**src/rtl/pwm_pkg.sv**
```systemverilog
// Shared defaults and mode encoding for the PWM generator and its channel comparators.
package pwm_pkg;

   localparam int unsigned N_CH_DEF       = 4;
   localparam int unsigned CNT_W_DEF      = 22;
   localparam int unsigned PERIOD_RST_DEF = 39999;

   typedef enum logic {
      MODE_EDGE   = 1'b0,
      MODE_CENTER = 1'b1
   } pwm_mode_e;

endpackage

```
**src/rtl/comparador_pwm.sv**
```systemverilog
// One PWM channel: active duty register, compare against the shared count, registered output.
module comparador_pwm
   import pwm_pkg::*;
#(
   parameter int unsigned      CNT_W    = CNT_W_DEF,
   parameter logic [CNT_W-1:0] DUTY_RST = '0
) (
   input  logic             clock_100Mhz,
   input  logic             rst_n,
   input  logic             en_i,
   input  logic             apply_i,
   input  logic [CNT_W-1:0] duty_sh_i,
   input  logic [CNT_W-1:0] cmp_val_i,
   output logic             senal_o
);

   logic [CNT_W-1:0] duty_q, duty_d;
   logic             senal_q, senal_d;

   always_comb begin
      duty_d  = apply_i ? duty_sh_i : duty_q;
      senal_d = en_i && (cmp_val_i < duty_q);
   end

   always_ff @(posedge clock_100Mhz or negedge rst_n) begin
      if (!rst_n) begin
         duty_q  <= DUTY_RST;
         senal_q <= 1'b0;
      end else begin
         duty_q  <= duty_d;
         senal_q <= senal_d;
      end
   end

   assign senal_o = senal_q;

endmodule

```
**src/rtl/generador_pwm.sv**
```systemverilog
// Multi-channel PWM generator: shared up / up-down counter, shadowed configuration
// applied only at period boundaries, one registered comparator per channel.
module generador_pwm
   import pwm_pkg::*;
#(
   parameter int unsigned N_CH       = N_CH_DEF,
   parameter int unsigned CNT_W      = CNT_W_DEF,
   parameter int unsigned PERIOD_RST = PERIOD_RST_DEF
) (
   input  logic                  clock_100Mhz,
   input  logic                  rst_n,
   input  logic                  enable,
   input  logic                  load,
   input  logic [CNT_W-1:0]      period_in,
   input  logic [N_CH*CNT_W-1:0] duty_in,
   input  logic                  center_in,
   output logic [N_CH-1:0]       senal,
   output logic                  tick,
   output logic                  pending
);

   localparam logic [CNT_W-1:0] PERIOD_INIT = CNT_W'(PERIOD_RST);
   localparam logic [CNT_W-1:0] DUTY_INIT   = CNT_W'((PERIOD_RST + 1) / 2);
   localparam logic [CNT_W-1:0] ONE         = CNT_W'(1);

   logic [CNT_W-1:0] cnt_q, cnt_d;
   logic             down_q, down_d;
   logic [CNT_W-1:0] period_q, period_sh_q;
   pwm_mode_e        center_q, center_sh_q;
   logic [CNT_W-1:0] duty_sh_q [N_CH];
   logic             pending_q, pending_d;
   logic             tick_q;
   logic             at_end, boundary, apply;
   logic [CNT_W-1:0] cnt_plus, cmp_val;

   assign cnt_plus = cnt_q + ONE;

   // Center mode marks the last cycle of a period as the down-phase cycle whose next count is 0.
   always_comb begin
      at_end = 1'b0;
      if (period_q == '0)
         at_end = 1'b1;
      else if (center_q == MODE_CENTER)
         at_end = down_q && (cnt_q == ONE);
      else
         at_end = (cnt_q == period_q);
   end

   assign boundary = enable && at_end;
   assign apply    = pending_q && (boundary || !enable);

   always_comb begin
      cnt_d     = cnt_q;
      down_d    = down_q;
      pending_d = load || (pending_q && !apply);
      if (!enable || boundary) begin
         cnt_d  = '0;
         down_d = 1'b0;
      end else if (center_q == MODE_CENTER) begin
         if (down_q) begin
            cnt_d = cnt_q - ONE;
         end else begin
            cnt_d  = cnt_plus;
            down_d = (cnt_plus == period_q);
         end
      end else begin
         cnt_d = cnt_plus;
      end
   end

   // Down-phase samples are shifted by one so each position repeats twice per
   // period: high time is 2*duty, centred on the valley.
   assign cmp_val = (center_q == MODE_CENTER && down_q) ? (cnt_q - ONE) : cnt_q;

   always_ff @(posedge clock_100Mhz or negedge rst_n) begin
      if (!rst_n) begin
         cnt_q       <= '0;
         down_q      <= 1'b0;
         period_q    <= PERIOD_INIT;
         period_sh_q <= PERIOD_INIT;
         center_q    <= MODE_EDGE;
         center_sh_q <= MODE_EDGE;
         pending_q   <= 1'b0;
         tick_q      <= 1'b0;
         for (int i = 0; i < N_CH; i++) duty_sh_q[i] <= DUTY_INIT;
      end else begin
         cnt_q     <= cnt_d;
         down_q    <= down_d;
         pending_q <= pending_d;
         tick_q    <= boundary;
         if (apply) begin
            period_q <= period_sh_q;
            center_q <= center_sh_q;
         end
         if (load) begin
            period_sh_q <= period_in;
            center_sh_q <= pwm_mode_e'(center_in);
            for (int i = 0; i < N_CH; i++) duty_sh_q[i] <= duty_in[i*CNT_W +: CNT_W];
         end
      end
   end

   for (genvar g = 0; g < N_CH; g++) begin : g_ch
      comparador_pwm #(
         .CNT_W    (CNT_W),
         .DUTY_RST (DUTY_INIT)
      ) u_cmp (
         .clock_100Mhz (clock_100Mhz),
         .rst_n        (rst_n),
         .en_i         (enable),
         .apply_i      (apply),
         .duty_sh_i    (duty_sh_q[g]),
         .cmp_val_i    (cmp_val),
         .senal_o      (senal[g])
      );
   end

   assign tick    = tick_q;
   assign pending = pending_q;

endmodule

```
**config.mk**
```make
export PLATFORM = asap7
export DESIGN_NAME = generador_pwm
export DESIGN_NICKNAME = d
export VERILOG_FILES = /design/src/rtl/pwm_pkg.sv /design/src/rtl/comparador_pwm.sv /design/src/rtl/generador_pwm.sv
export SDC_FILE = /design/constraint.sdc
export NUM_CORES = 1
export LEC_CHECK = 0
export ABC_AREA = 1
export BUFFER_PORTS_ARGS = -buffer_cell BUFx2_ASAP7_75t_R
export CAP_MARGIN = 20
export CORE_MARGIN = 1
export CORE_UTILIZATION = 60
export CORNER = BC
export CTS_CLUSTER_SIZE = 8
export DETAILED_ROUTE_END_ITERATION = 16
export GPL_ROUTABILITY_DRIVEN = 1
export PLACE_DENSITY = 0.81
export SYNTH_ARGS = -nofsm -noshare
export SYNTH_HDL_FRONTEND = slang
export SYNTH_SLANG_ARGS = --single-unit
```
**constraint.sdc**
```tcl
# times in ps, capacitances in fF
create_clock -name clock_100Mhz -period 612 [get_ports clock_100Mhz]
set_input_delay 61.2 -clock clock_100Mhz [delete_from_list [all_inputs] [get_ports clock_100Mhz]]
set_output_delay 61.2 -clock clock_100Mhz [all_outputs]
set_load 2 [all_outputs]
```
==> results.txt, run 1 <==
The core region is 402.4 um2. The critical path endpoint category is a register. Headroom to the max-slew limit came out at 1.316%. The portion of synthesized cell area occupied by the leading cell type came out at 38.79%.

The routed layout has 16,880 vias. The tools report the number of max-slew violations in the final report as 0. The pin count of the biggest net entering global routing is 100. The tightest min-delay check is of the primary input to async pin type. The library cell used most frequently in the layout, excluding fill and tap cells, is NAND2x1_ASAP7_75t_R. The starting density of the core is 60.95%, and the global router's overall resource usage is 12.53%. The synthesized design contains 251 register bits. The Yosys warning count came out at 1. The final global-route overflow total was 0. TritonCTS built the clock tree. The number of buffers and inverters on the critical path was 2; the delay of the slowest cell on the worst path was 90 ps. For the number of instances in the synthesized netlist, the log shows 1,831. The die is 22.22 um wide. Clock tree synthesis inserted a total of 37 buffers. The cell seen most often among critical-path stages was NAND2x1_ASAP7_75t_R. The number of distinct library cell variants in the gate-level netlist after synthesis came out at 38. Summed over all instances, the cell type with the most area after synthesis is DFFASRHQNx1_ASAP7_75t_R.

Total wire length: 5.010 mm. The total power per unit cell area came out at 5680 nW/um2. In this run the tool buffered the top-level ports with 120 buffer cells. The first detailed-routing pass ran for 4 iterations.

Counting the fill cells in the layout gives 2,039. On the critical path the largest part of the delay comes from simple AND/OR/NAND/NOR gates. Summed over all nets, the half-perimeter wirelength after detailed placement is 3.633 mm. The largest individual stage delay along the critical path comes from the cell NAND2x2_ASAP7_75t_R. After detailed routing, the number of remaining DRC violations is 0. The via density per instance was 6.978. The run gives 154 ps as the slack of the worst reg-to-reg path. The top cell types in the final layout, fill and taps aside, are 301 x NAND2x1_ASAP7_75t_R, 251 x DFFASRHQNx1_ASAP7_75t_R, 251 x TIEHIx1_ASAP7_75t_R, 249 x INVx1_ASAP7_75t_R, 244 x NOR2x1_ASAP7_75t_R. The final setup violation count is 0, and the y dimension of the die is 22.22 um. The first global-routing pass estimated 7.913 mm of wire. 121 I/O pins were placed.

The worst-case clock buffer depth came out at 3. Clock skew on the completed layout was measured at 4.551 ps. The final total negative setup slack is 0 ps, and the wire length per cell after detailed routing is 2.071 um. The routed design could run at a clock period as short as 458.2 ps.

The area growth from synthesis to final layout came out at 13.68%. The run finished with clean final reports. The logs give 38.79% for the portion of the post-synthesis area used by sequential elements and 95.15 um2 for the register cell area after layout.

The worst setup path is of the register to register kind. The startpoint identified for the worst register-to-register timing path is cnt_q[13]. Of all nets on the critical path, the largest fanout is 43. Setup repair after global routing left no endpoint under its margin.

The site row count was 74. The H-tree depth was 2; the ratio of cells with drive above 1 in the final layout was 21.62%. The number of routed nets with antenna violations came out at 0. Number of DRC violations after detailed-routing iteration 0: 383. The capture instance of the worst register-to-register path is g_ch[1].u_cmp.duty_q[9]. STA classifies the critical path startpoint as a register. The mapped netlist covers 245.3 um2.

At the worst endpoint, the required time is 667 ps. The tools report the die footprint as 493.7 um2. The clock transition at the registers of the reported paths is 11 ps, and the count of maximum capacitance violations is 0.

For the signal arrival time at the worst endpoint, the log shows 513 ps. Measured in cells, the most critical reg-to-reg path has a length of 10. The repair_antennas step left the layout with diodes totalling 0.

For the area used by multi-input combinational logic, the log shows 131.9 um2. After clock tree synthesis, the setup repair step added 0 buffers. The transition time at the pin with the least slew margin was 315.8 ps. Derived from the worst setup path, the maximum achievable clock frequency is 2183 MHz. Of the available clock period, the critical path in the final layout requires 74.86%. The tree is rooted in a BUFx4_ASAP7_75t_R. The final-report hold violation count was 0. Traced cell by cell, the critical path runs through NAND2x1 > NOR2x1 > NAND2x1 > INVx1 > AOI21x1 > NAND3x2 > NAND2x2 > BUFx3 > NAND2x1 > NAND2x1. The number of gates resized after CTS was 0. The congestion estimate from routability-driven global placement came to 0.5933.

The logs give 15,600 for the number of global-route vias before repair and 72 ps for the clock latency on the worst-skew pair. For this design, the sink count on the clock tree is 251. The average size of a mapped cell works out to 0.1340 um2. IR analysis of the VDD net gives a maximum drop of 1.831 mV.

The final net count is 2,383. The analysis attributes to cell leakage a power of 145.2 nW. Ranked by total cell area, the synthesized netlist is headed by DFFASRHQNx1_ASAP7_75t_R 39%, NAND2x1_ASAP7_75t_R 11%, NOR2x1_ASAP7_75t_R 8.7%. Power comes to 1.584 mW.
==> per-layer routing <==
layer	routed length, um	part of all wire [%]	track usage [%]
M2	1787	36	30.27
M3	2542	51	25.78
M4	521	10	2.627
M5	160	3.2	2.738
M6	0	0	0
M7	0	0	0
==> flip-flops by register name (all words and copies together), names as in the netlist <==
name                flops
down_q                  1
duty_sh_q              88
cnt_q                  22
pending                 1
tick                    1
g_ch.u_cmp.duty_q      88
center_sh_q             1
center_q                1
period_sh_q            22
g_ch.u_cmp.senal_o      4
period_q               22
==> logic make-up after synthesis <==
logic type,after synthesis,share of synthesized area [%]
AO/OA/AOI/OAI,318,12.91
XOR/XNOR,102,6.675
adder cells (fa/ha/maj),25,1.337
buffers and inverters,350,7.501
flip-flops,251,38.79
other,1,0.01783
AND/OR/NAND/NOR,784,32.77
==> how the worst max path moves through the flow <==
| stage | from | to | slack (ps) | cells after the start |
|---|---|---|---|---|
| after global placement | cnt_q[13] | g_ch[1].u_cmp.duty_q[11] | 196 | 10 |
| after floorplan | cnt_q[3] | g_ch[2].u_cmp.senal_o | 320 | 13 |
| after CTS | cnt_q[13] | g_ch[1].u_cmp.duty_q[9] | 187 | 10 |
| final | cnt_q[13] | g_ch[1].u_cmp.duty_q[9] | 154 | 10 |
| after global routing | cnt_q[13] | g_ch[1].u_cmp.duty_q[9] | 145 | 10 |
| after detailed placement | cnt_q[13] | g_ch[1].u_cmp.duty_q[9] | 187 | 10 |
==> stage by stage <==
| step | instances | area, um2 | hold slack (ps) | utilization [%] | setup WS, ps |
|---|---|---|---|---|---|
| after global placement | 2266 | 263.7 | 40.19 | 65.51 | 196.4 |
| after floorplan | 2081 | 256.2 | 35.41 | - | 320.1 |
| after CTS | 2417 | 278.7 | 0.1541 | 69.25 | 186.7 |
| after detailed placement | 2266 | 263.7 | 40.40 | 65.51 | 187.3 |
| after global routing | 2419 | 278.8 | 1.813 | 69.29 | 144.7 |
| final | 2419 | 278.8 | 6.357 | 69.29 | 153.8 |
==> Yosys cell counts, drive strengths merged <==
| cell | number |
|---|---|
| AND2 | 33 |
| AND3 | 22 |
| AND4 | 11 |
| AND5 | 8 |
| AO21 | 180 |
| AO22 | 1 |
| AO221 | 1 |
| AO32 | 3 |
| AOI21 | 47 |
| BUF | 97 |
| DFFASRHQN | 251 |
| INV | 253 |
| MAJ | 25 |
| NAND2 | 309 |
| NAND3 | 132 |
| NOR2 | 250 |
| NOR3 | 10 |
| OA21 | 23 |
| OA211 | 1 |
| OAI21 | 58 |
| OAI22 | 4 |
| OR2 | 1 |
| OR3 | 1 |
| OR4 | 7 |
| TIEHI | 1 |
| XNOR2 | 10 |
| XOR2 | 92 |
==> report_power, final <==
group	total [mW]	internal, mW	leakage (nW)	switching [mW]
clock	0.516	0.298	6.18	0.218
sequential	0.622	0.560	28.5	0.0620
combinational	0.446	0.193	111	0.253
==> cell type report <==
cell class | instances | area share, %
inverter | 253 | 3.995
timing repair buffer | 245 | 6.552
clock buffer | 42 | 2.546
multi-input combinational | 1229 | 47.30
tie | 251 | 3.937
tap | 148 | 1.548
sequential | 251 | 34.12
==> what timing repair did <==
action / CTS / global route
endpoints found under the setup margin: 0 / 0
hold buffers: 109 / 2
hold endpoints to repair: 109 / 2
Power figures use the tool's default switching activity.
==> inputs of run 2 (changes only) <==
Settings changed: ABC_AREA 1 to 0.
Clock period 612 ps to 430 ps, I/O delays scaled along.
==> run 2 against run 1 <==
Against the previous run: sequential cell count unchanged; clock skew increased by 0.73 ps; register-to-register slack got worse by 86 ps; combinational power increased by 2%; maximum frequency increased by 27%; critical path depth decreased by 1.
==> results.txt, run 2 <==
The run finished with clean final reports. The die span in x came out at 20.39 um. The type of the setup path with the least slack was register to register.

After detailed routing, the average wire length per cell comes to 2.233 um. The kind of cell with the highest combined delay along the critical path is simple AND/OR/NAND/NOR gates. The buffer type at the clock tree root is BUFx4_ASAP7_75t_R. The final period demand of the worst path came out at 362.1 ps. Setup repair after global routing left no endpoint under its margin. The switching share of power was 30.14%. Entering global routing, the biggest net connects 82 pins. Among all flip-flop cells after synthesis, the most frequent one is DFFASRHQNx1_ASAP7_75t_R.

Global routing finished with a remaining overflow of 0. The logs give 0 for the number of max-slew violations in the final report and 485 ps for the required time of the worst setup path. Signal arrival time at the worst endpoint: 417 ps.

From bottom edge to top edge, the die measures 20.39 um. 0 antenna diodes ended up in the layout. The number of global-route vias before repair was 13,690; the global router's overall resource usage was 12.98%. The path depth of the worst reg2reg path is 9, and the headroom to the max-slew limit is 42.79%.

The number of gates on the worst path with buffers counted was 9; the clock latency on the worst-skew pair was 72 ps. The number of buffers and inverters on the critical path is 0. The tools report the startpoint kind of the worst setup timing path as a register. TritonCTS built the clock tree. The number of different library cells used by synthesis comes to 39.

Based on the critical path, the design can be clocked at up to 2761 MHz. After detailed routing, the number of vias per cell comes to 7.461. After synthesis, the cell types taking the most area are DFFASRHQNx1_ASAP7_75t_R 47%, AOI21x1_ASAP7_75t_R 6.6%, NOR2x1_ASAP7_75t_R 6.0%. The slowest stage of the critical path belongs to the cell DFFASRHQNx1_ASAP7_75t_R.

From synthesis to final layout, the design area changed by 20.48%. The tools report the site row count as 67. Once placement completed, the tool counted placed cells totaling 1,717.

Registers are responsible for 45.5% of the overall power. The worst-case clock buffer depth was 3; the number of DRC violations after detailed-routing iteration 0 was 417. After detailed routing, the number of remaining DRC violations is 0. Counting flops and latches in the post-synthesis netlist gives 251. Setup violations remaining at the end of the flow were counted as 0. The clock drives 251 sinks. The share of total power dissipated in the clock network is 32.9%. The share of flip-flops with an asynchronous set or reset was 100.0%. The final-report hold violation count was 0. The total area inside the core boundary comes to 332.1 um2.

After clock tree synthesis, the flow added hold-fix buffers numbering 226. IR analysis of the VDD net gives a maximum drop of 3.082 mV. The run gives 0 as the buffer count from post-CTS setup fixing. The run gives 1 as the Yosys warning count.

The logs give 61.08% for the starting density of the core and 0 for the count of instances resized after the clock tree is built. Counting the fill cells in the layout gives 1,541. Wires add up to 4.433 mm.

The transition time at the pin with the least slew margin came out at 183.1 ps. Sequential cells were found to cover 46.90% of the synthesized design area. Sorting the synthesized cells by how often they occur yields 251 x DFFASRHQNx1_ASAP7_75t_R, 138 x NOR2x1_ASAP7_75t_R, 132 x AO21x1_ASAP7_75t_R.

The power dissipated by switching net loads is 0.6342 mW, and the number of instances in the synthesized netlist is 1,292. The power share of the combinational group was 21.6%. The final net count was 1,963. The portion of synthesized cell area occupied by the leading cell type came out at 46.90%. The most common cell after layout, fill and taps aside is BUFx2_ASAP7_75t_R. Clock-pin slew was measured on the worst setup and hold paths at 10 ps. During placement, the flow inserted port buffers numbering 120.

Final hold analysis gives a worst-case slack of 4.386 ps. The total power was 2.104 mW; the worst hold path stage count was 3. Pin placement for this block handled 121 I/O pins. DFFASRHQNx1_ASAP7_75t_R is the most common cell in the netlist. The most numerous cell type found on the critical path is MAJx2_ASAP7_75t_R.

The run gives 2.361 mm as the sum of M3 wire segment lengths after detailed routing. The die footprint is 415.6 um2, and the post-place setup slack is 75.73 ps. The H-tree depth is 2, and the fraction of the cycle the final worst path needs is 84.22%. Summing every instance area after synthesis gives 202.9 um2. The tools report the wire length of the first global-routing pass as 6.957 mm. In the layout the commonest cells are 346 x BUFx2_ASAP7_75t_R, 251 x DFFASRHQNx1_ASAP7_75t_R, 251 x TIEHIx1_ASAP7_75t_R, 138 x NOR2x1_ASAP7_75t_R, 132 x AO21x1_ASAP7_75t_R.

For the final database, setup skew stands at 5.282 ps. The routed layout has 14,810 vias. The clock buffer count from CTS was 37; the total power per unit cell area was 8609 nW/um2. The worst setup slack after layout was 67.85 ps.

The largest fanout of any net on the critical path was 14. After detailed routing, the wire length on M2 is 1.401 mm. Max-cap violations in this run came to 0. Excluding fillers, the count of instances in the completed layout stands at 1,985.

The first detailed-routing pass took 5 iterations. The weighted congestion at the end of routability-driven global placement came out at 0.6041. The class of the worst hold path is primary input to register.

Adding up every negative setup slack in the final design gives 0 ps. The number of routed nets with antenna violations was 0; the total length of routed M4 wires was 518 um. The internal cell power was 1.470 mW. On the worst path, the slowest cell contributes a delay of 70 ps. The analysis attributes to cell leakage a power of 125.4 nW. Cells with a size suffix above 1 make up 35.60% of the layout. Dividing the synthesized area by the synthesized cell count gives 0.1570 um2. STA classifies the critical path endpoint as a register.

The largest registers in the layout are duty_sh_q (88), g_ch.u_cmp.duty_q (88). Walking the worst path, the cells encountered are AND4x1 > AND5x1 > AND3x1 > XNOR2x2 > MAJx2 > MAJx2 > MAJx2 > OR4x1 > AOI211x1. The most area-hungry cell type in the Yosys netlist was DFFASRHQNx1_ASAP7_75t_R. Summed over all nets, the half-perimeter wirelength after detailed placement is 2.916 mm.
## run 2: area by class of cell
| cell class | instances | area [um2] | share of cell area [%] |
|---|---|---|---|
| inverters | 37 | 1.633 | 0.6681 |
| well taps | 134 | 3.907 | 1.599 |
| clock inverters | 2 | 0.1458 | 0.05965 |
| repair buffers | 363 | 27.31 | 11.17 |
| tie cells | 251 | 10.98 | 4.492 |
| multi-input cells | 907 | 98.81 | 40.43 |
| flip-flops and latches | 251 | 95.15 | 38.93 |
| clock buffers | 40 | 6.488 | 2.654 |
## run 2: through the flow
step	instance area [um2]	util [%]
after floorplan	213.8	-
after global placement	221.3	66.63
after detailed placement	221.3	66.63
after CTS	244.4	73.59
after global routing	244.4	73.59
final	244.4	73.59
## run 2: final timing paths
kind	from	to	slack, ps
worst max-delay path	cnt_q[1]	g_ch[1].u_cmp.senal_o	68
worst min-delay path	enable	tick	4
max in group asynchronous	rst_n	period_sh_q[0]	294
worst min register to register	g_ch[3].u_cmp.duty_q[3]	g_ch[3].u_cmp.duty_q[3]	40
worst max register to register	cnt_q[1]	g_ch[1].u_cmp.senal_o	68
min in group asynchronous	rst_n	duty_sh_q[71]	12
## run 2: cell families (layout without fill, tap and decap cells)
logic type | count (synthesis) | in the layout | synth area share, %
compound gates | 329 | 329 | 17.48
xor+xnor | 130 | 130 | 10.30
fa+ha+maj | 35 | 35 | 2.264
buf+inv | 133 | 442 | 4.406
flops | 251 | 251 | 46.90
other cells | 1 | 251 | 0.02156
simple gates | 413 | 413 | 18.63
## run 2: power groups by stage
stage,logic [mW],clock network (mW),registers [mW]
global placement,0.397,0,0.967
CTS,0.447,0.693,0.957
finish,0.454,0.692,0.958
detailed placement,0.402,0,0.969
global route,0.472,0.723,0.963
floorplan,0.343,0,0.941
## run 2: layer usage
metal  global-route usage [%]  part of all wire, %
M6                          0                    0
M4                      2.963                   12
M2                      29.17                   32
M5                      2.923                  3.4
M3                      28.32                   53
M7                          0                    0
## run 2: tightest hold or removal path, delay by kind of cell
kind	cells	cell delay [ps]
AO/OA/AOI/OAI	1	15
buffers and inverters	2	27
